<file path="src/rtl/demux1_2_32bits_stream_pkg.sv">
// ============================================================================
// demux1_2_32bits_stream_pkg : shared select encoding and default sizes
// Revision: 1.0
// ============================================================================
`default_nettype none

package demux1_2_32bits_stream_pkg;

  // Same sense as the datapath 2:1 muxes: sel=0 picks side A
  localparam logic SEL_A = 1'b0;
  localparam logic SEL_B = 1'b1;

  localparam int DEF_WIDTH = 32;
  localparam int DEF_DEPTH = 2;
  localparam int DEF_CNT_W = 16;

endpackage

`default_nettype wire

</file>
<file path="src/rtl/demux1_2_32bits_stream_fifo.sv">
// ============================================================================
// fifo_sync_32bits : single-clock FIFO with occupancy, one per output channel
// Revision: 1.0
// ============================================================================
`default_nettype none

module fifo_sync_32bits
  import demux1_2_32bits_stream_pkg::*;
#(
  parameter int WIDTH = DEF_WIDTH,
  parameter int DEPTH = DEF_DEPTH
) (
  input  logic                     clk,
  input  logic                     rst,
  input  logic                     push,
  input  logic [WIDTH-1:0]         din,
  output logic                     full,
  input  logic                     pop,
  output logic [WIDTH-1:0]         dout,
  output logic                     empty,
  output logic [$clog2(DEPTH):0]   occupancy
);

  localparam int PTR_W = $clog2(DEPTH);
  localparam int OCC_W = PTR_W + 1;
  localparam logic [PTR_W-1:0] PTR_ONE = PTR_W'(1);
  localparam logic [OCC_W-1:0] OCC_ONE = OCC_W'(1);
  localparam logic [OCC_W-1:0] OCC_FULL = OCC_W'(DEPTH);

  logic [WIDTH-1:0] mem_q [DEPTH];
  logic [WIDTH-1:0] mem_d [DEPTH];
  logic [PTR_W-1:0] wr_ptr_q, wr_ptr_d;
  logic [PTR_W-1:0] rd_ptr_q, rd_ptr_d;
  logic [OCC_W-1:0] occ_q, occ_d;
  logic             do_push;
  logic             do_pop;

  assign full      = (occ_q == OCC_FULL);
  assign empty     = (occ_q == '0);
  assign occupancy = occ_q;
  assign dout      = mem_q[rd_ptr_q];

  // A full FIFO refuses a push even if it pops on the same edge
  always_comb begin
    mem_d    = mem_q;
    wr_ptr_d = wr_ptr_q;
    rd_ptr_d = rd_ptr_q;
    occ_d    = occ_q;
    do_push  = push & ~full;
    do_pop   = pop & ~empty;

    if (do_push) begin
      mem_d[wr_ptr_q] = din;
      wr_ptr_d        = wr_ptr_q + PTR_ONE;
    end
    if (do_pop) begin
      rd_ptr_d = rd_ptr_q + PTR_ONE;
    end

    case ({do_push, do_pop})
      2'b10:   occ_d = occ_q + OCC_ONE;
      2'b01:   occ_d = occ_q - OCC_ONE;
      default: occ_d = occ_q;
    endcase
  end

  // Storage is cleared so the head reads 0 until the first write
  always_ff @(posedge clk) begin
    if (rst) begin
      for (int i = 0; i < DEPTH; i++) begin
        mem_q[i] <= '0;
      end
      wr_ptr_q <= '0;
      rd_ptr_q <= '0;
      occ_q    <= '0;
    end else begin
      mem_q    <= mem_d;
      wr_ptr_q <= wr_ptr_d;
      rd_ptr_q <= rd_ptr_d;
      occ_q    <= occ_d;
    end
  end

endmodule

`default_nettype wire

</file>
<file path="src/rtl/demux1_2_32bits_stream.sv">
// ============================================================================
// demux1_2_32bits_stream : steers one valid/ready stream into two FIFO-buffered
// output channels by a per-word select bit, with per-channel word counters.
// Revision: 1.0
// ============================================================================
`default_nettype none

module demux1_2_32bits_stream
  import demux1_2_32bits_stream_pkg::*;
#(
  parameter int WIDTH = DEF_WIDTH,
  parameter int DEPTH = DEF_DEPTH,
  parameter int CNT_W = DEF_CNT_W
) (
  input  logic             clk,
  input  logic             rst,
  input  logic             in_valid,
  output logic             in_ready,
  input  logic             in_sel,
  input  logic [WIDTH-1:0] in_data,
  output logic             a_valid,
  input  logic             a_ready,
  output logic [WIDTH-1:0] a_data,
  output logic             b_valid,
  input  logic             b_ready,
  output logic [WIDTH-1:0] b_data,
  output logic [CNT_W-1:0] a_count,
  output logic [CNT_W-1:0] b_count
);

  localparam int OCC_W = $clog2(DEPTH) + 1;
  localparam logic [CNT_W-1:0] CNT_ONE = CNT_W'(1);

  logic             a_full, b_full;
  logic             a_empty, b_empty;
  logic [OCC_W-1:0] a_occ, b_occ;
  logic             accept;
  logic             push_a, push_b;
  logic             pop_a, pop_b;
  logic [CNT_W-1:0] a_count_q, a_count_d;
  logic [CNT_W-1:0] b_count_q, b_count_d;
  logic             unused_occ;

  // Head-of-line: only the selected FIFO's fullness matters, and the
  // consumer ready signals never reach in_ready
  assign in_ready = (in_sel == SEL_B) ? ~b_full : ~a_full;
  assign accept   = in_valid & in_ready;
  assign push_a   = accept & (in_sel == SEL_A);
  assign push_b   = accept & (in_sel == SEL_B);

  assign a_valid = ~a_empty;
  assign b_valid = ~b_empty;
  assign pop_a   = a_valid & a_ready;
  assign pop_b   = b_valid & b_ready;

  assign unused_occ = ^{a_occ, b_occ};

  fifo_sync_32bits #(
    .WIDTH (WIDTH),
    .DEPTH (DEPTH)
  ) u_fifo_a (
    .clk       (clk),
    .rst       (rst),
    .push      (push_a),
    .din       (in_data),
    .full      (a_full),
    .pop       (pop_a),
    .dout      (a_data),
    .empty     (a_empty),
    .occupancy (a_occ)
  );

  fifo_sync_32bits #(
    .WIDTH (WIDTH),
    .DEPTH (DEPTH)
  ) u_fifo_b (
    .clk       (clk),
    .rst       (rst),
    .push      (push_b),
    .din       (in_data),
    .full      (b_full),
    .pop       (pop_b),
    .dout      (b_data),
    .empty     (b_empty),
    .occupancy (b_occ)
  );

  always_comb begin
    a_count_d = a_count_q;
    b_count_d = b_count_q;
    if (push_a) a_count_d = a_count_q + CNT_ONE;
    if (push_b) b_count_d = b_count_q + CNT_ONE;
  end

  always_ff @(posedge clk) begin
    if (rst) begin
      a_count_q <= '0;
      b_count_q <= '0;
    end else begin
      a_count_q <= a_count_d;
      b_count_q <= b_count_d;
    end
  end

  assign a_count = a_count_q;
  assign b_count = b_count_q;

endmodule

`default_nettype wire

</file>
<file path="config.mk">
export PLATFORM = asap7
export DESIGN_NAME = demux1_2_32bits_stream
export DESIGN_NICKNAME = d
export VERILOG_FILES = /design/src/rtl/demux1_2_32bits_stream_pkg.sv /design/src/rtl/demux1_2_32bits_stream_fifo.sv /design/src/rtl/demux1_2_32bits_stream.sv
export SDC_FILE = /design/constraint.sdc
export NUM_CORES = 1
export LEC_CHECK = 0
export BUFFER_PORTS_ARGS = -buffer_cell BUFx4_ASAP7_75t_R
export CELL_PAD_IN_SITES_DETAIL_PLACEMENT = 1
export CELL_PAD_IN_SITES_GLOBAL_PLACEMENT = 2
export CORE_AREA = 1.2 1.2 19.6 19.8
export CORNER = BC
export CTS_CLUSTER_DIAMETER = 40
export DETAILED_ROUTE_END_ITERATION = 8
export DIE_AREA = 0 0 20.8 21
export PLACE_DENSITY_LB_ADDON = 0.1
export SKIP_CTS_REPAIR_TIMING = 1
export SYNTH_ARGS = -nofsm -noshare
export SYNTH_HDL_FRONTEND = slang
export SYNTH_SLANG_ARGS = --single-unit
</file>
<file path="constraint.sdc">
# times in ps, capacitances in fF
create_clock -name clk -period 180 [get_ports clk]
set_input_delay 18 -clock clk [delete_from_list [all_inputs] [get_ports clk]]
set_output_delay 18 -clock clk [all_outputs]
set_load 2 [all_outputs]
</file>
<file path="asap7_excerpts/config.mk">
# Excerpt of asap7/config.mk
# A value set with ?= is a default, which the design's own settings replace.
export DONT_USE_CELLS          = *x1p*_ASAP7* *xp*_ASAP7*
export DONT_USE_CELLS          += SDF* ICG*
export MIN_ROUTING_LAYER       ?= M2
export MIN_CLK_ROUTING_LAYER   ?= M4
export MAX_ROUTING_LAYER       ?= M7
</file>
<file path="asap7_excerpts/tech.lef">
# Excerpt of asap7/lef/asap7_tech_1x_201209.lef
LAYER M1
  TYPE ROUTING ;
  DIRECTION VERTICAL ;
  PITCH 0.036 ;
  WIDTH 0.018 ;
END M1
LAYER M2
  TYPE ROUTING ;
  DIRECTION HORIZONTAL ;
  WIDTH 0.018 ;
  PITCH 0.045 0.036 ;
END M2
LAYER M3
  TYPE ROUTING ;
  DIRECTION VERTICAL ;
  PITCH 0.036 ;
  WIDTH 0.018 ;
END M3
LAYER M4
  TYPE ROUTING ;
  DIRECTION HORIZONTAL ;
  PITCH 0.048 ;
  WIDTH 0.024 ;
END M4
LAYER M5
  TYPE ROUTING ;
  DIRECTION VERTICAL ;
  PITCH 0.048 ;
  WIDTH 0.024 ;
END M5
LAYER M6
  TYPE ROUTING ;
  DIRECTION HORIZONTAL ;
  PITCH 0.064 ;
  WIDTH 0.032 ;
END M6
LAYER M7
  TYPE ROUTING ;
  DIRECTION VERTICAL ;
  PITCH 0.064 ;
  WIDTH 0.032 ;
  TYPE ROUTING ;
  DIRECTION VERTICAL ;
END M7
# Excerpt of asap7/lef/asap7sc7p5t_28_R_1x_220121a.lef
SITE asap7sc7p5t
  CLASS CORE ;
  SIZE 0.054 BY 0.270 ;
END asap7sc7p5t
</file>
<file path="asap7_excerpts/setRC.tcl">
# Excerpt of asap7/setRC.tcl
# kohm/um and fF/um, for estimates until the routed wires are extracted.
set_layer_rc -layer M2 -resistance 4.62311E-02 -capacitance 1.84542E-01
set_layer_rc -layer M3 -resistance 3.63251E-02 -capacitance 1.53955E-01
set_layer_rc -layer M4 -resistance 2.03083E-02 -capacitance 1.89434E-01
set_layer_rc -layer M5 -resistance 1.93005E-02 -capacitance 1.71593E-01
set_layer_rc -layer M6 -resistance 1.18619E-02 -capacitance 1.76146E-01
set_layer_rc -layer M7 -resistance 1.25311E-02 -capacitance 1.47030E-01
set_wire_rc -signal -resistance 3.23151E-02 -capacitance 1.73323E-01
set_wire_rc -clock -resistance 5.13971E-02 -capacitance 1.44549E-01
</file>
<file path="asap7_excerpts/cells.lib">
/* Parts of the Liberty data used for synthesis and timing (excerpt, values as in the source). It
   holds, for a selection of cell families, the type with the most total area after synthesis of run
   1. It also covers part of the worst setup path after layout of run 1. Delay tables are given for
   some arcs of that path, cut to the rows and columns near its slews and loads. Of an arc's
   conditions, only those that set its delay on the path are kept. The other tables are samples, cut
   to their first index points. All files have the units and conditions of the first. Everything
   else is left out. */
/* asap7/lib/NLDM/asap7sc7p5t_INVBUF_RVT_FF_nldm_220122.lib.gz */
library (asap7sc7p5t_INVBUF_RVT_FF_nldm_211120) {
  delay_model : table_lookup;
  capacitive_load_unit (1,ff);
  leakage_power_unit : "1pW";
  time_unit : "1ps";
  voltage_unit : "1V";
  nom_temperature : 0;
  nom_voltage : 0.77;
  operating_conditions (PVT_0P77V_0C) {
    process : 1;
    temperature : 0;
    voltage : 0.77;
  }
  lu_table_template (delay_template_7x7_x1) {
    variable_1 : input_net_transition;
    variable_2 : total_output_net_capacitance;
  }
  cell (BUFx24_ASAP7_75t_R) {
    area : 0.4374;
    pin (Y) {
      direction : output;
      function : "A";
      timing () {
        related_pin : "A";
        timing_sense : positive_unate;
        timing_type : combinational;
        cell_fall (delay_template_7x7_x1) {
          index_1 ("20, 40");
          index_2 ("23.04, 46.08, 92.16");
          values ( \
            "25.5717, 29.6399, 36.8843", \
            "31.5993, 35.6936, 42.9291" \
          );
        }
      }
    }
    pin (A) {
      direction : input;
      capacitance : 2.60735;
    }
  }
  cell (BUFx2_ASAP7_75t_R) {
    area : 0.0729;
    leakage_power () {
      value : 86.9786;
    }
    pin (Y) {
      direction : output;
      function : "A";
    }
    pin (A) {
      direction : input;
      capacitance : 0.577042;
    }
  }
  cell (BUFx4_ASAP7_75t_R) {
    area : 0.10206;
    pin (Y) {
      direction : output;
      function : "A";
      timing () {
        related_pin : "A";
        timing_sense : positive_unate;
        timing_type : combinational;
        cell_rise (delay_template_7x7_x1) {
          index_1 ("5, 10");
          index_2 ("2.88, 5.76, 11.52");
          values ( \
            "17.9418, 20.6091, 25.1072", \
            "19.4929, 22.2241, 26.7628" \
          );
        }
      }
    }
    pin (A) {
      direction : input;
      capacitance : 0.581966;
    }
  }
  cell (BUFx6f_ASAP7_75t_R) {
    area : 0.1458;
    pin (Y) {
      direction : output;
      function : "A";
      timing () {
        related_pin : "A";
        timing_sense : positive_unate;
        timing_type : combinational;
        cell_fall (delay_template_7x7_x1) {
          index_1 ("20, 40");
          index_2 ("2.88, 5.76");
          values ( \
            "16.4406, 18.0847", \
            "20.8547, 22.59" \
          );
        }
      }
    }
    pin (A) {
      direction : input;
      capacitance : 1.33316;
    }
  }
  cell (INVx1_ASAP7_75t_R) {
    area : 0.04374;
    leakage_power () {
      value : 32.6162;
    }
    pin (Y) {
      direction : output;
      function : "!A";
    }
    pin (A) {
      direction : input;
      capacitance : 0.683716;
    }
  }
}
/* asap7/lib/NLDM/asap7sc7p5t_OA_RVT_FF_nldm_211120.lib.gz */
library (asap7sc7p5t_OA_RVT_FF_nldm_211120) {
  lu_table_template (delay_template_7x7_x1) {
    variable_1 : input_net_transition;
    variable_2 : total_output_net_capacitance;
  }
  cell (OA211x2_ASAP7_75t_R) {
    area : 0.11664;
    leakage_power () {
      value : 109.87;
    }
    pin (Y) {
      direction : output;
      function : "(A1 * B * C) + (A2 * B * C)";
    }
    pin (A1) {
      direction : input;
      capacitance : 0.541166;
    }
    pin (A2) {
      direction : input;
      capacitance : 0.570419;
    }
    pin (B) {
      direction : input;
      capacitance : 0.437017;
    }
    pin (C) {
      direction : input;
      capacitance : 0.447261;
    }
  }
  cell (OA21x2_ASAP7_75t_R) {
    area : 0.10206;
    pin (Y) {
      direction : output;
      function : "(A1 * B) + (A2 * B)";
      timing () {
        related_pin : "B";
        timing_sense : positive_unate;
        timing_type : combinational;
        when : "(A1 * !A2)";
        cell_rise (delay_template_7x7_x1) {
          index_1 ("10, 20");
          index_2 ("1.44, 2.88");
          values ( \
            "17.1387, 19.688", \
            "18.9316, 21.4773" \
          );
        }
      }
    }
    pin (A1) {
      direction : input;
      capacitance : 0.618357;
    }
    pin (A2) {
      direction : input;
      capacitance : 0.64849;
    }
    pin (B) {
      direction : input;
      capacitance : 0.636321;
    }
  }
}
/* asap7/lib/NLDM/asap7sc7p5t_SIMPLE_RVT_FF_nldm_211120.lib.gz */
library (asap7sc7p5t_SIMPLE_RVT_FF_nldm_250407) {
  lu_table_template (delay_template_7x7) {
    variable_1 : input_net_transition;
    variable_2 : total_output_net_capacitance;
  }
  power_lut_template (power_template_7x7) {
    variable_1 : input_transition_time;
    variable_2 : total_output_net_capacitance;
  }
  cell (NAND2x1_ASAP7_75t_R) {
    area : 0.08748;
    cell_leakage_power : 73.0228;
    leakage_power () {
      value : 73.0228;
    }
    pin (Y) {
      direction : output;
      function : "(!A) + (!B)";
      timing () {
        related_pin : "B";
        timing_sense : negative_unate;
        timing_type : combinational;
        cell_rise (delay_template_7x7) {
          index_1 ("5, 10, 20");
          index_2 ("0.72, 1.44, 2.88");
          values ( \
            "6.22961, 8.31209, 12.2772", \
            "7.80387, 9.91639, 13.8902", \
            "10.0462, 12.84, 17.2648" \
          );
        }
      }
      internal_power () {
        related_pin : "B";
        rise_power (power_template_7x7) {
          index_1 ("5, 10, 20");
          index_2 ("0.72, 1.44");
          values ( \
            "0.258992, 0.283162", \
            "0.236216, 0.257186", \
            "0.228164, 0.240709" \
          );
        }
      }
    }
    pin (A) {
      direction : input;
      capacitance : 1.07898;
    }
    pin (B) {
      direction : input;
      capacitance : 1.08055;
    }
  }
}
/* asap7/lib/NLDM/asap7sc7p5t_SEQ_RVT_FF_nldm_220123.lib */
library (asap7sc7p5t_SEQ_RVT_FF_nldm_220123) {
  lu_table_template (delay_template_7x7) {
    variable_1 : input_net_transition;
    variable_2 : total_output_net_capacitance;
  }
  power_lut_template (passive_power_template_7x1) {
    variable_1 : input_transition_time;
  }
  cell (DFFHQNx1_ASAP7_75t_R) {
    area : 0.2916;
    leakage_power () {
      value : 150.698;
    }
    pin (QN) {
      direction : output;
      function : "IQN";
    }
    pin (CLK) {
      direction : input;
      capacitance : 0.52201;
      internal_power () {
        when : "(!D * !QN)";
        fall_power (passive_power_template_7x1) {
          index_1 ("5, 10, 20");
          values ( \
            "0.729938, 0.724046, 0.718802" \
          );
        }
      }
    }
    pin (D) {
      direction : input;
      capacitance : 0.62135;
    }
    ff (IQN,IQNN) {
      clocked_on : "CLK";
      next_state : "!D";
    }
  }
  cell (DFFHQNx2_ASAP7_75t_R) {
    area : 0.30618;
    pin (QN) {
      direction : output;
      function : "IQN";
      timing () {
        related_pin : "CLK";
        timing_sense : non_unate;
        timing_type : rising_edge;
        cell_fall (delay_template_7x7) {
          index_1 ("5, 10, 20");
          index_2 ("2.88, 5.76, 11.52, 23.04");
          values ( \
            "43.9944, 50.5164, 60.307, 76.102", \
            "45.5373, 52.0612, 61.8517, 77.669", \
            "48.2708, 54.794, 64.5851, 80.403" \
          );
        }
      }
    }
    pin (CLK) {
      direction : input;
      capacitance : 0.521959;
    }
    pin (D) {
      direction : input;
      capacitance : 0.621553;
    }
    ff (IQN,IQNN) {
      clocked_on : "CLK";
      next_state : "!D";
    }
  }
}
</file>
== Use of the excerpt's cells after synthesis of run 1 ==
Instances and area
  DFFHQNx1: count 168, area 48.989 sq um
  NAND2x1: count 202, area 17.671 sq um
  OA211x2: count 133, area 15.513 sq um
  OA21x2: count 67, area 6.838 sq um
  INVx1: count 100, area 4.374 sq um
  BUFx2: count 47, area 3.426 sq um
  BUFx6f: count 15, area 2.187 sq um
  types not in the excerpt (20): count 128, area 13.822 sq um
  all cells: count 860, area 112.820 sq um

== Cell delays on the worst setup path of the routed design of run 1 ==
Extracted parasitics: loads include the wires, and delays are computed at the effective capacitance, not at the whole load.
Launch
  kind: reg2out
  launch clock arrival: 62.9 ps
Arcs
  DFFHQNx2: arc CLK->QN, edge in and out rise->fall, wire delay to the input 0.0 ps, input transition 12.8 ps, load 6.74 fF, cell delay 54.4 ps
  BUFx24: arc A->Y, edge in and out fall->fall, wire delay to the input 0.2 ps, input transition 31.8 ps, load 22.45 fF, cell delay 26.7 ps
  BUFx6f: arc A->Y, edge in and out fall->fall, wire delay to the input 5.6 ps, input transition 23.1 ps, load 2.79 fF, cell delay 16.9 ps
  NAND2x1: arc B->Y, edge in and out fall->rise, wire delay to the input 0.5 ps, input transition 6.5 ps, load 0.74 fF, cell delay 6.8 ps
  OA21x2: arc B->Y, edge in and out rise->rise, wire delay to the input 0.1 ps, input transition 13.2 ps, load 0.66 fF, cell delay 16.3 ps
  BUFx4: arc A->Y, edge in and out rise->rise, wire delay to the input 0.0 ps, input transition 6.4 ps, load 2.18 fF, cell delay 17.7 ps
At the end point
  arrival: 208.3 ps
  data required time: 162.0 ps
  setup slack: -46.3 ps

==> run summary, run 1 <==
The number of placed instances, taps included, is 1123. CTS placed an instance of BUFx4 at the clock tree root. The number of global-route vias before repair was 7342; the final critical path time including I/O delays and setup was 226 ps. The path class of the tightest hold or removal check is in2reg.

The post-synthesis cell count is 860. After detailed routing, the wire length on M2 is 1.19 mm. For this design the ratio of total power to cell area is 27600 mW/mm2. Share of synthesized registers carrying an async set or reset: 0.

The cell leakage power was 112 nW. The fraction of synthesized cell area taken by the top area cell type came out at 0.434. The number of H-tree branching levels was 4.

Setup repair after global routing could not meet its margin everywhere. The final critical-path share of the clock period is 1.26, and the area enclosed by the die boundary is 437 um2. Counting every sink on the clock net gives 168. For the post-layout utilization of the core, the log shows 0.449. The area fraction in compound gates after synthesis was 0.217. Setup violations remaining at the end of the flow were counted as 88. Global routing finished with a remaining overflow of 0.

Summed over all instances, the cell type with the most area after synthesis is DFFHQNx1. The proportion of layout cells with a drive suffix above 1 was 0.532. The final antenna-violating net count is 0, and the clock insertion delay at the later pin of the skew report is 64 ps.

Synthesis instantiated 27 different standard cells from the library. The count of warnings emitted by yosys came out at 1. Wire length after detailed routing: 2.68 mm. In this run, the number of DRC markers left after iteration 0 of detailed routing was 106. The region available for standard cell placement spans 336 um2. The number of port buffers is 136. For the worst flop-to-flop path, the logic depth is 7. Compared with the post-synthesis result, the final layout area differs by 33.8%.

The worst setup path is captured at an output port. The run gives 162 ps as the worst path required time. The global placement routability congestion is 0.513, and the synthesized-area fraction occupied by xor and xnor cells is 0.0287. The cell area that synthesis handed to floorplanning was 113 um2. The final reports fail on negative setup slack. For this run, the post-layout net count is 1152. The upper clock frequency limit is 4.42 GHz, and the total power is 4.16 mW. The run gives 68 as the floorplan row count. The number of hold violations in the final report is 0, and the vertical die dimension is 21 um. TritonCTS built the clock tree. Dominant synthesized flop cell: DFFHQNx1. STA classifies the critical path startpoint as a register.

Dividing the detail-routed wire length by the instance count gives 2.12 um. For the worst setup skew after layout, the log shows 3.79 ps. In the routed design, unresolved DRC markers number 0. Fraction of the yosys area taken by sequential cells: 0.434. Total half-perimeter wirelength after legalization and detailed placement: 1.66 mm. Using the TritonRoute via totals, the vias-per-cell ratio works out to 6.49. The die outline width was 20.8 um. The initial standard-cell utilization of the core came out at 0.336. Yosys attributes the largest share of cell area to DFFHQNx1 43%, NAND2x1 16%, OA211x2 14%.

The number of antenna diodes in the final layout is 0. The most critical setup path has its startpoint at u_fifo_a.rd_ptr_q. The number of nets handed over by synthesis was 898. The worst register-to-register path ends at u_fifo_a.mem_q[44].

The number of clock buffers inserted by TritonCTS was 17; the slack of the worst reg-to-reg path was -10 ps. The largest buffer count on any clock path came out at 2. After detailed routing, the M3 layer carries 1.27 mm of wire. With fillers left out, the area of the finished cells amounts to 151 um2. The largest net degree at the start of global routing was 65.

In this run the cell area measured after placement is 131 um2. For the max-slew headroom at the worst pin, the log shows 0.637. The setup slack after layout was -46.3 ps; the post-synthesis share of cell area spent on full adders, half adders and majority gates was 0. Max-cap violations in this run came to 0.

By count the netlist is led by 202 x NAND2x1, 168 x DFFHQNx1, 133 x OA211x2. Timing analysis after detailed placement gives a worst setup slack of 1.07 ps. Highest metal layer with signal wires: M5.

The first global-routing pass estimated 3.75 mm of wire. Summed over all nets, wire length on M4 after detailed routing comes to 134 um. The fraction of the mapped netlist area in simple logic gates is 0.228. The run finished, with violations left. Clock-pin slew of the registers on the worst-case setup and hold paths: 13 ps. Final number of max-transition violations: 0. The main combinational cell family by area after synthesis is simple AND/OR/NAND/NOR gates. Startpoint-to-endpoint class of the critical path: reg2out. Before antenna repair, the detailed router went through 3 iterations. The worst register-to-register path begins at u_fifo_a.occupancy[1]. The largest fanout of any net on the critical path works out to 10. Dividing the synthesized area by the synthesized cell count gives 0.131 um2.

After synthesis the netlist holds a flip-flop and latch count of 168. Data arrives at the worst endpoint at 208 ps. The number of top-level design ports came out at 137. Yosys instantiated no cell more often than NAND2x1. For this block, the via count after detailed routing is 8202. The worst-case IR drop observed on VDD is 0.0103 V. The aggregate global-route resource usage was 0.0672; the worst-margin pin slew was 116 ps.

The tools report the capture point of the worst path as a_data[26]. Excluding fillers, the count of instances in the completed layout stands at 1263.
flip-flops by register name (all words and copies together), names as in the netlist:
name,count
a_count,16
b_count,16
u_fifo_a.mem_q,64
u_fifo_a.occupancy,2
u_fifo_a.rd_ptr_q,1
u_fifo_a.wr_ptr_q,1
u_fifo_b.mem_q,64
u_fifo_b.occupancy,2
u_fifo_b.rd_ptr_q,1
u_fifo_b.wr_ptr_q,1
worst min path at each step:
stage             from               endpoint  slack [ps]  cells past startpoint
6_report       b_ready  u_fifo_b.occupancy[1]           3                      5
5_1_grt        b_ready  u_fifo_b.occupancy[1]       -0.06                      5
4_1_cts            rst             b_count[1]         -37                      2
3_5_place_dp       rst             b_count[1]          34                      2
3_3_place_gp       rst             b_count[1]          34                      2
2_1_floorplan      rst             b_count[1]          14                      1
power breakdown:
part	switching, mW	internal (mW)
combinational	0.430	0.677
clock	0.567	0.914
sequential	0.0632	1.51
per-layer routing:
metal  global-route usage  vias to the layer above
M7                      0                        -
M6                      0                        0
M5                 0.0221                        0
M4                 0.0255                       86
M3                  0.126                      264
M2                  0.156                     4498
M1                      -                     3354
final cells by class:
type / count / area [um2]
clock buffers: 26 / 5.73
clock inverters: 6 / 0.467
fillers: 2106 / 185
inverters: 103 / 4.56
multi-input cells: 525 / 54.2
flip-flops and latches: 168 / 49.0
well taps: 136 / 3.97
repair buffers: 299 / 32.9
placed cells by master, fill, tap and decap left out, types with 2 or more instances in the layout:
| cell type | count |
|---|---|
| INVx2 | 4 |
| BUFx24 | 5 |
| BUFx16f | 4 |
| BUFx6f | 56 |
| AND2x2 | 20 |
| DFFHQNx1 | 166 |
| BUFx3 | 50 |
| OAI21x1 | 10 |
| OR3x1 | 12 |
| BUFx10 | 17 |
| AO21x1 | 2 |
| OA211x2 | 133 |
| XNOR2x1 | 2 |
| BUFx12 | 3 |
| OR4x1 | 15 |
| NOR2x1 | 6 |
| BUFx2 | 73 |
| AO211x2 | 2 |
| DFFHQNx2 | 2 |
| OR3x2 | 2 |
| AND3x1 | 19 |
| XNOR2x2 | 18 |
| BUFx4 | 103 |
| NAND2x1 | 191 |
| BUFx4f | 7 |
| INVx1 | 99 |
| OR5x1 | 2 |
| NAND2x2 | 12 |
| BUFx12f | 7 |
| OA21x2 | 67 |
| OR2x2 | 6 |
| INVx3 | 5 |
worst max-delay path, stage by stage (launching register included):
cell	delay [ps]
DFFHQNx2	54
BUFx24	27
BUFx6f	17
NAND2x1	7
OA21x2	16
BUFx4	18
stage by stage:
step           setup TNS [ps]  hold WS [ps]
5_1_grt                 -3342       -0.0619
4_1_cts                 -2549         -37.4
2_1_floorplan               0          14.0
6_report                -2559          3.20
3_3_place_gp                0          33.9
3_5_place_dp                0          33.6
cells by family after synthesis:
logic type                count (synthesis)
xor gates and xnor gates                 20
AOI/OAI and AO/OA                       216
DFF                                     168
buffers and inverters                   167
and+or+nand+nor                         289
Power figures use the tool's default switching activity.
==> run 2: changes to the inputs <==
CTS_BUF_LIST = BUFx16f_ASAP7_75t_R   (was unset)
==> run 2 against run 1 <==
  * The flow still finishes with violations (negative setup slack)
  * Combinational power about the same
  * Sequential share of layout area up 0.24 points
  * Clock skew up 0.98 ps
  * Register-to-register slack better by 14 ps
  * Sequential power about the same
  * Core utilization down 0.33 points
  * Non-clock buffer count down 44
  * Critical path depth unchanged
  * Total power up 4.9%
  * Clock-buffer cell count down 6
  * Via count down 2.0%
  * Critical path type unchanged
==> run summary, run 2 (same netlist as run 1, synthesis figures left out) <==
The run finished, with violations left. The checks that failed: negative setup slack. Setup repair after global routing could not meet its margin everywhere.

After detailed routing, the wire length on M2 is 1.17 mm. In this run the most critical hold path is launched from a_ready. Leading cell type in the layout, fill and taps excluded: NAND2x1. The tools report the area enclosed by the die boundary as 437 um2.

The clock-pin slew of the registers on the worst-case setup and hold paths came out at 10 ps. The worst-case IR drop observed on VDD is 0.0128 V. The worst-margin pin slew was 116 ps; the final total negative setup slack was -1334 ps. The run gives 0.0674 as the aggregate global-route resource usage. The tools report the final number of max-transition violations as 0. For this design the static power due to leakage is 112 nW. Summed over all layers, the global routing overflow is 0.

The power dissipated by switching net loads was 1.13 mW; the floorplan row count was 68. Wire segments on M3 add up to 1.25 mm in the final route. During I/O placement, the number of pins put on the boundary was 137.

In this run the tool buffered the top-level ports with 136 buffer cells. For this block, the via count after detailed routing is 8035. The switching portion of total power is 0.260, and the final antenna-violating net count is 0. In the final layout, flip-flops and latches occupy 49.0 um2. In the layout the commonest cells are 179 x NAND2x1, 166 x DFFHQNx1, 133 x OA211x2, 99 x INVx1, 99 x BUFx4. The startpoint identified for the worst register-to-register timing path is b_count[0]. In this run, CTS created clock tree buffers numbering 17.

For the M2 track demand over resource, the log shows 0.156. For this run, design rule violations remaining after detail routing come to 0. The setup slack after layout is -28.8 ps, and the final antenna diode count is 0. The run gives 168 as the CTS sink count.

The total area inside the core boundary comes to 336 um2. The tools report the total area of multi-input combinational cells as 55.0 um2. Traced cell by cell, the critical path runs through BUFx24, BUFx6f, NAND2x1, OA21x2, BUFx4. After detailed routing, the average wire length per cell comes to 2.17 um.

Wire segments on M4 add up to 144 um in the final route. M2 is the most crowded layer. TritonCTS built the clock tree. The nature of the critical path startpoint was a register.

The slowest library cell on the worst path is DFFHQNx2. The kind of cell with the highest combined delay along the critical path is buffers and inverters. From bottom edge to top edge, the die measures 21 um.

Measured in cells, the most critical reg-to-reg path has a length of 6. For this run, the post-layout net count is 1108. The capture endpoint of the worst hold path was u_fifo_a.occupancy[1]. The run gives 0.126 as the global routing usage on M3. The number of global-route vias before repair came out at 7346. The wire length after detailed routing was 2.64 mm. The M4 routing resource usage after global routing is 0.0255, and the critical path arrival is 191 ps. The worst min-delay path category was in2reg. Together, buffers and inverters on the worst path number 3. Cell internal power was estimated by the tool at 3.23 mW.

The detailed router finished its first iteration with 105 violations. The tools report the portion of total power attributed to combinational logic as 0.254. Timing would allow up to 4.79 GHz. The max-slew headroom at the worst pin is 0.639.

On the worst path, the slowest cell contributes a delay of 53 ps. The power share of the sequential group was 0.362; the largest buffer count on any clock path was 2. Detailed-routing iteration count for the pre-antenna-repair pass: 3. The global placement routability congestion is 0.513, and the number of hold violations in the final report is 0. The largest net degree at the start of global routing is 65, and the final critical path time including I/O delays and setup is 209 ps. The clock tree synthesis step divided the H-tree into 4 levels.

Slack of the worst reg-to-reg path: 4 ps. The largest registers in the layout are u_fifo_a.mem_q (64), u_fifo_b.mem_q (64). The logs give 1.66 mm for the total half-perimeter wirelength after legalization and detailed placement and 4.76 ps for the worst setup skew after layout. STA classifies the critical path endpoint as an output port.

The final critical-path share of the clock period is 1.16. The clock root buffer is BUFx16f. The startpoint-to-endpoint class of the critical path was reg2out.

The number of max-cap violations is 0. Clock latency on the worst-skew pair, taken at its later pin, is 48 ps. Dividing the detail-routed via count by the number of cells gives 6.59. Compared with the post-synthesis result, the final layout area differs by 32.8%.

The run gives 162 ps as the worst path required time. The proportion of layout cells with a drive suffix above 1 was 0.523. The endpoint identified for the worst register-to-register timing path is b_count[10]. The tightest hold path in the finished design has a slack of 4.21 ps. The worst hold path depth came out at 3.

The die is 20.8 um wide. Setup violations remaining at the end of the flow were counted as 64. The count of filler cells inserted in the layout was 2042. Largest fanout of any net on the critical path: 10.

The first global-routing pass estimated 3.76 mm of wire. The initial standard-cell utilization of the core was 0.336; the relative contribution of the clock network to total power was 0.383. For this design the ratio of total power to cell area is 29100 mW/mm2.
## run 2: cell count changes in the layout (fill, tap and decap cells not counted), sizes merged
| cell | before | now |
|---|---|---|
| BUF | 325 | 275 |
| INV | 109 | 115 |
## run 2: worst register-to-register path: stages (launching register included)
cell      delay, ps
DFFHQNx1         38
OR4x1            30
AO211x2          21
BUFx6f           15
OR4x1            27
XNOR2x2          21
AND2x2           14
## run 2: worst max-delay path by stage
stage	startpoint	end	depth (start not counted)
finish	u_fifo_a.rd_ptr_q	a_data[26]	5
global placement	b_count[3]	b_count[13]	5
CTS	u_fifo_b.rd_ptr_q	b_data[25]	4
detailed placement	b_count[2]	b_count[13]	5
global route	u_fifo_a.rd_ptr_q	a_data[28]	5
floorplan	a_count[3]	a_count[11]	5
## run 2: area by class of cell
| cell class | instances | area share |
|---|---|---|
| timing repair buffer | 255 | 0.201 |
| tap | 136 | 0.0265 |
| multi-input combinational | 525 | 0.367 |
| clock buffer | 20 | 0.0428 |
| sequential | 168 | 0.327 |
| clock inverter | 12 | 0.00545 |
| inverter | 103 | 0.0305 |
## run 2: stage by stage
step	std cells	power [mW]	util	setup WS, ps	area [um2]
3_3_place_gp	1123	2.51	0.391	3.43	131
2_1_floorplan	860	2.19	-	0.145	113
5_1_grt	1219	4.49	0.446	-37.4	150
3_5_place_dp	1123	2.51	0.391	1.07	131
4_1_cts	1155	4.17	0.412	-27.9	139
6_report	1219	4.36	0.446	-28.8	150
## run 2: per-layer routing
layer  part of all wire  up-vias
M6                    0        0
M5                0.030        0
M1                    -     3266
M3                 0.47      277
M7                    0        -
M4                0.055       85
M2                 0.44     4407
## run 2: power groups by stage
stage	combinational (mW)	clock, mW	sequential [mW]
floorplan	0.581	0	1.61
global placement	0.898	0	1.61
detailed placement	0.898	0	1.61
CTS	0.901	1.70	1.57
global route	1.16	1.74	1.58
finish	1.11	1.67	1.58
==> run 3: changes to the inputs <==
BUFFER_PORTS_ARGS = unset   (was -buffer_cell BUFx4_ASAP7_75t_R)
CORE_AREA = 1 1 19.1 19.3   (was 1.2 1.2 19.6 19.8)
DIE_AREA = 0 0 20.1 20.3   (was 0 0 20.8 21)
DONT_BUFFER_PORTS = 1   (was unset)
==> run 3 against run 2 <==
  * The flow still finishes with violations (negative setup slack)
  * Global-route usage is 0.41 points higher
  * Highest routed layer unchanged
  * Total power is 13% lower
  * Via count is 4.3% lower
  * Core utilization is 4.2 points lower
  * Critical path depth is 1 lower
  * Sequential power hardly changed
  * Combinational power is 32% lower
  * Wire length is 4.6% lower
  * Cell count is 9.7% lower
  * Maximum frequency is 9.6% higher
  * Final area is 12% lower
  * Worst setup slack better by 18 ps
==> run summary, run 3 (same netlist as run 1, synthesis figures left out) <==
The flow ran to the end, but the final reports show violations. The final reports fail on negative setup slack. The relative contribution of the clock network to total power came out at 0.385. The floorplan row count was 67. Before CTS, the worst setup slack after placement is -0.653 ps.

The post-layout utilization of the core was 0.404; the number of max-cap violations was 0. Worst-margin pin slew: 58.1 ps. The tools report the largest buffer count on any clock path as 2. Slowest library cell on the worst path: DFFHQNx2. The initial standard-cell utilization of the core was 0.346.

The clock-pin slew of the registers on the worst-case setup and hold paths is 11 ps, and the vertical die dimension is 20.3 um. Number of port buffers: 0. Setup slack after layout: -10.6 ps. The tightest min-delay check is of the in2reg type. The analysis attributes to cell leakage a power of 90.3 nW. Summed over all nets, wire length on M3 after detailed routing comes to 1.22 mm. The clock root buffer was BUFx16f.

Routed length per instance: 2.29 um. The top cell types in the final layout, fill and taps aside, are 180 x NAND2x1, 166 x DFFHQNx1, 133 x OA211x2, 106 x INVx1, 77 x BUFx2. TritonCTS built the clock tree. The final critical-path share of the clock period is 1.06.

Category of cells accounting for the largest share of critical-path delay: flip-flops. The die covers 408 um2. After detailed routing, the M4 layer carries 170 um of wire. Counting every sink on the clock net gives 168. The largest voltage drop on the vdd net came out at 0.0116 V. The worst setup path is captured at an output port.

The max-slew headroom at the worst pin is 0.819, and the number of top-level design ports is 137. The tools report the worst path required time as 162 ps. Delay contributed by the slowest stage of the critical path: 48 ps. The run gives 132 um2 as the finished layout cell area. The routed design could run at a clock period as short as 191 ps. After detailed routing, the number of remaining DRC violations is 0. The clock reaches the later pin of the worst-skew pair after 50 ps. The tools report the upper clock frequency limit as 5.25 GHz. Number of clock buffers inserted by TritonCTS: 17. The internal portion of the total power is 2.78 mW.

The critical path goes through BUFx6f, BUFx12f, NAND2x2, OA21x2. The critical path is of the reg2out type. The worst setup path is launched from a register.

The tools report the final antenna-violating net count as 0. Setup repair after global routing could not meet its margin everywhere. STA puts the critical path data arrival time at 173 ps.

Leaving out fill and tap cells, the most frequent cell in the layout is NAND2x1. The tightest hold path in the finished design has a slack of 1.95 ps. The switching portion of total power came out at 0.269. The number of global-route vias before repair came out at 7192.

The largest registers in the layout are u_fifo_a.mem_q (64), u_fifo_b.mem_q (64). The number of buffers and inverters on the critical path is 2. The power share of the sequential group came out at 0.415. The run gives 41 as the largest net degree at the start of global routing.

The core area is 326 um2. Placed instance area: 117 um2. The logs give 1.02 mW for the power dissipated by switching net loads and 0 for the final antenna diode count. The global placement routability congestion is 0.520, and the number of setup violations in the final report is 55. The number of hold violations in the final report came out at 0.

The final number of max-transition violations is 0. For the total half-perimeter wirelength after legalization and detailed placement, the log shows 1.72 mm. The largest fanout of any net on the critical path works out to 8.

For the portion of total power attributed to combinational logic, the log shows 0.199. The number of nets at the end of the flow was 994. The detailed-routing iteration count for the pre-antenna-repair pass is 3. For this run the aggregate overflow at the end of global routing stands at 0. The logs give 2.52 mm for the wire length after detailed routing and 1.06 mm for the sum of routed wire segments on M2. The number of H-tree branching levels is 4, and the per-cell via count in the routed design is 6.98. The proportion of layout cells with a drive suffix above 1 was 0.456; the final total negative setup slack was -276 ps. Summing over every cut layer, the via total after detailed routing is 7690. In this run, the number of DRC markers left after iteration 0 of detailed routing was 105. The tools report the first-pass GRT wire length as 3.72 mm. Clock skew on the completed layout was measured at 6.49 ps. The die outline width is 20.1 um. Power spread over the standard cell area amounts to 28900 mW/mm2. The run gives 0.0715 as the aggregate global-route resource usage. Compared with the post-synthesis result, the final layout area differs by 16.8%.
==> run 3: layout make-up <==
class                      count  area, um2
clock buffer                  17       5.45
clock inverter                13      0.685
fill                        1926        194
inverter                     103       4.56
multi-input combinational    525       55.0
sequential                   168       49.0
tap                          134       3.91
timing repair buffer         141       13.2
==> run 3: power groups by stage <==
stage / registers (mW) / logic (mW) / clock network (mW)
after CTS: 1.57 / 0.660 / 1.49
after global routing: 1.58 / 0.799 / 1.53
after floorplan: 1.61 / 0.581 / 0
after global placement: 1.61 / 0.650 / 0
final: 1.58 / 0.759 / 1.47
after detailed placement: 1.61 / 0.658 / 0
==> run 3: worst register-to-register path, stage delays in order (launching register included) <==
cell      delay (ps)
DFFHQNx1          42
INVx2             10
AO211x2           23
OR2x6             24
BUFx10            20
NAND2x1           28
OA211x2           21
==> run 3: per-layer routing <==
metal | track usage | share of wire
M7 | 0 | 0
M6 | 0 | 0
M5 | 0.0209 | 0.027
M4 | 0.0343 | 0.067
M3 | 0.141 | 0.49
M2 | 0.153 | 0.42
==> run 3: final timing paths <==
check	cells after the start	start	slack, ps	to
max	4	u_fifo_a.rd_ptr_q	-11	a_data[17]
min	4	b_ready	2	u_fifo_b.occupancy[1]
max reg2reg	6	u_fifo_a.occupancy[1]	1	u_fifo_a.mem_q[10]
min reg2reg	2	b_count[12]	48	b_count[12]
==> run 3: through the flow <==
step           total power, mW  instances
5_1_grt                   3.91       1101
3_5_place_dp              2.27        987
2_1_floorplan             2.19        860
6_report                  3.81       1101
4_1_cts                   3.73       1017
3_3_place_gp              2.26        987
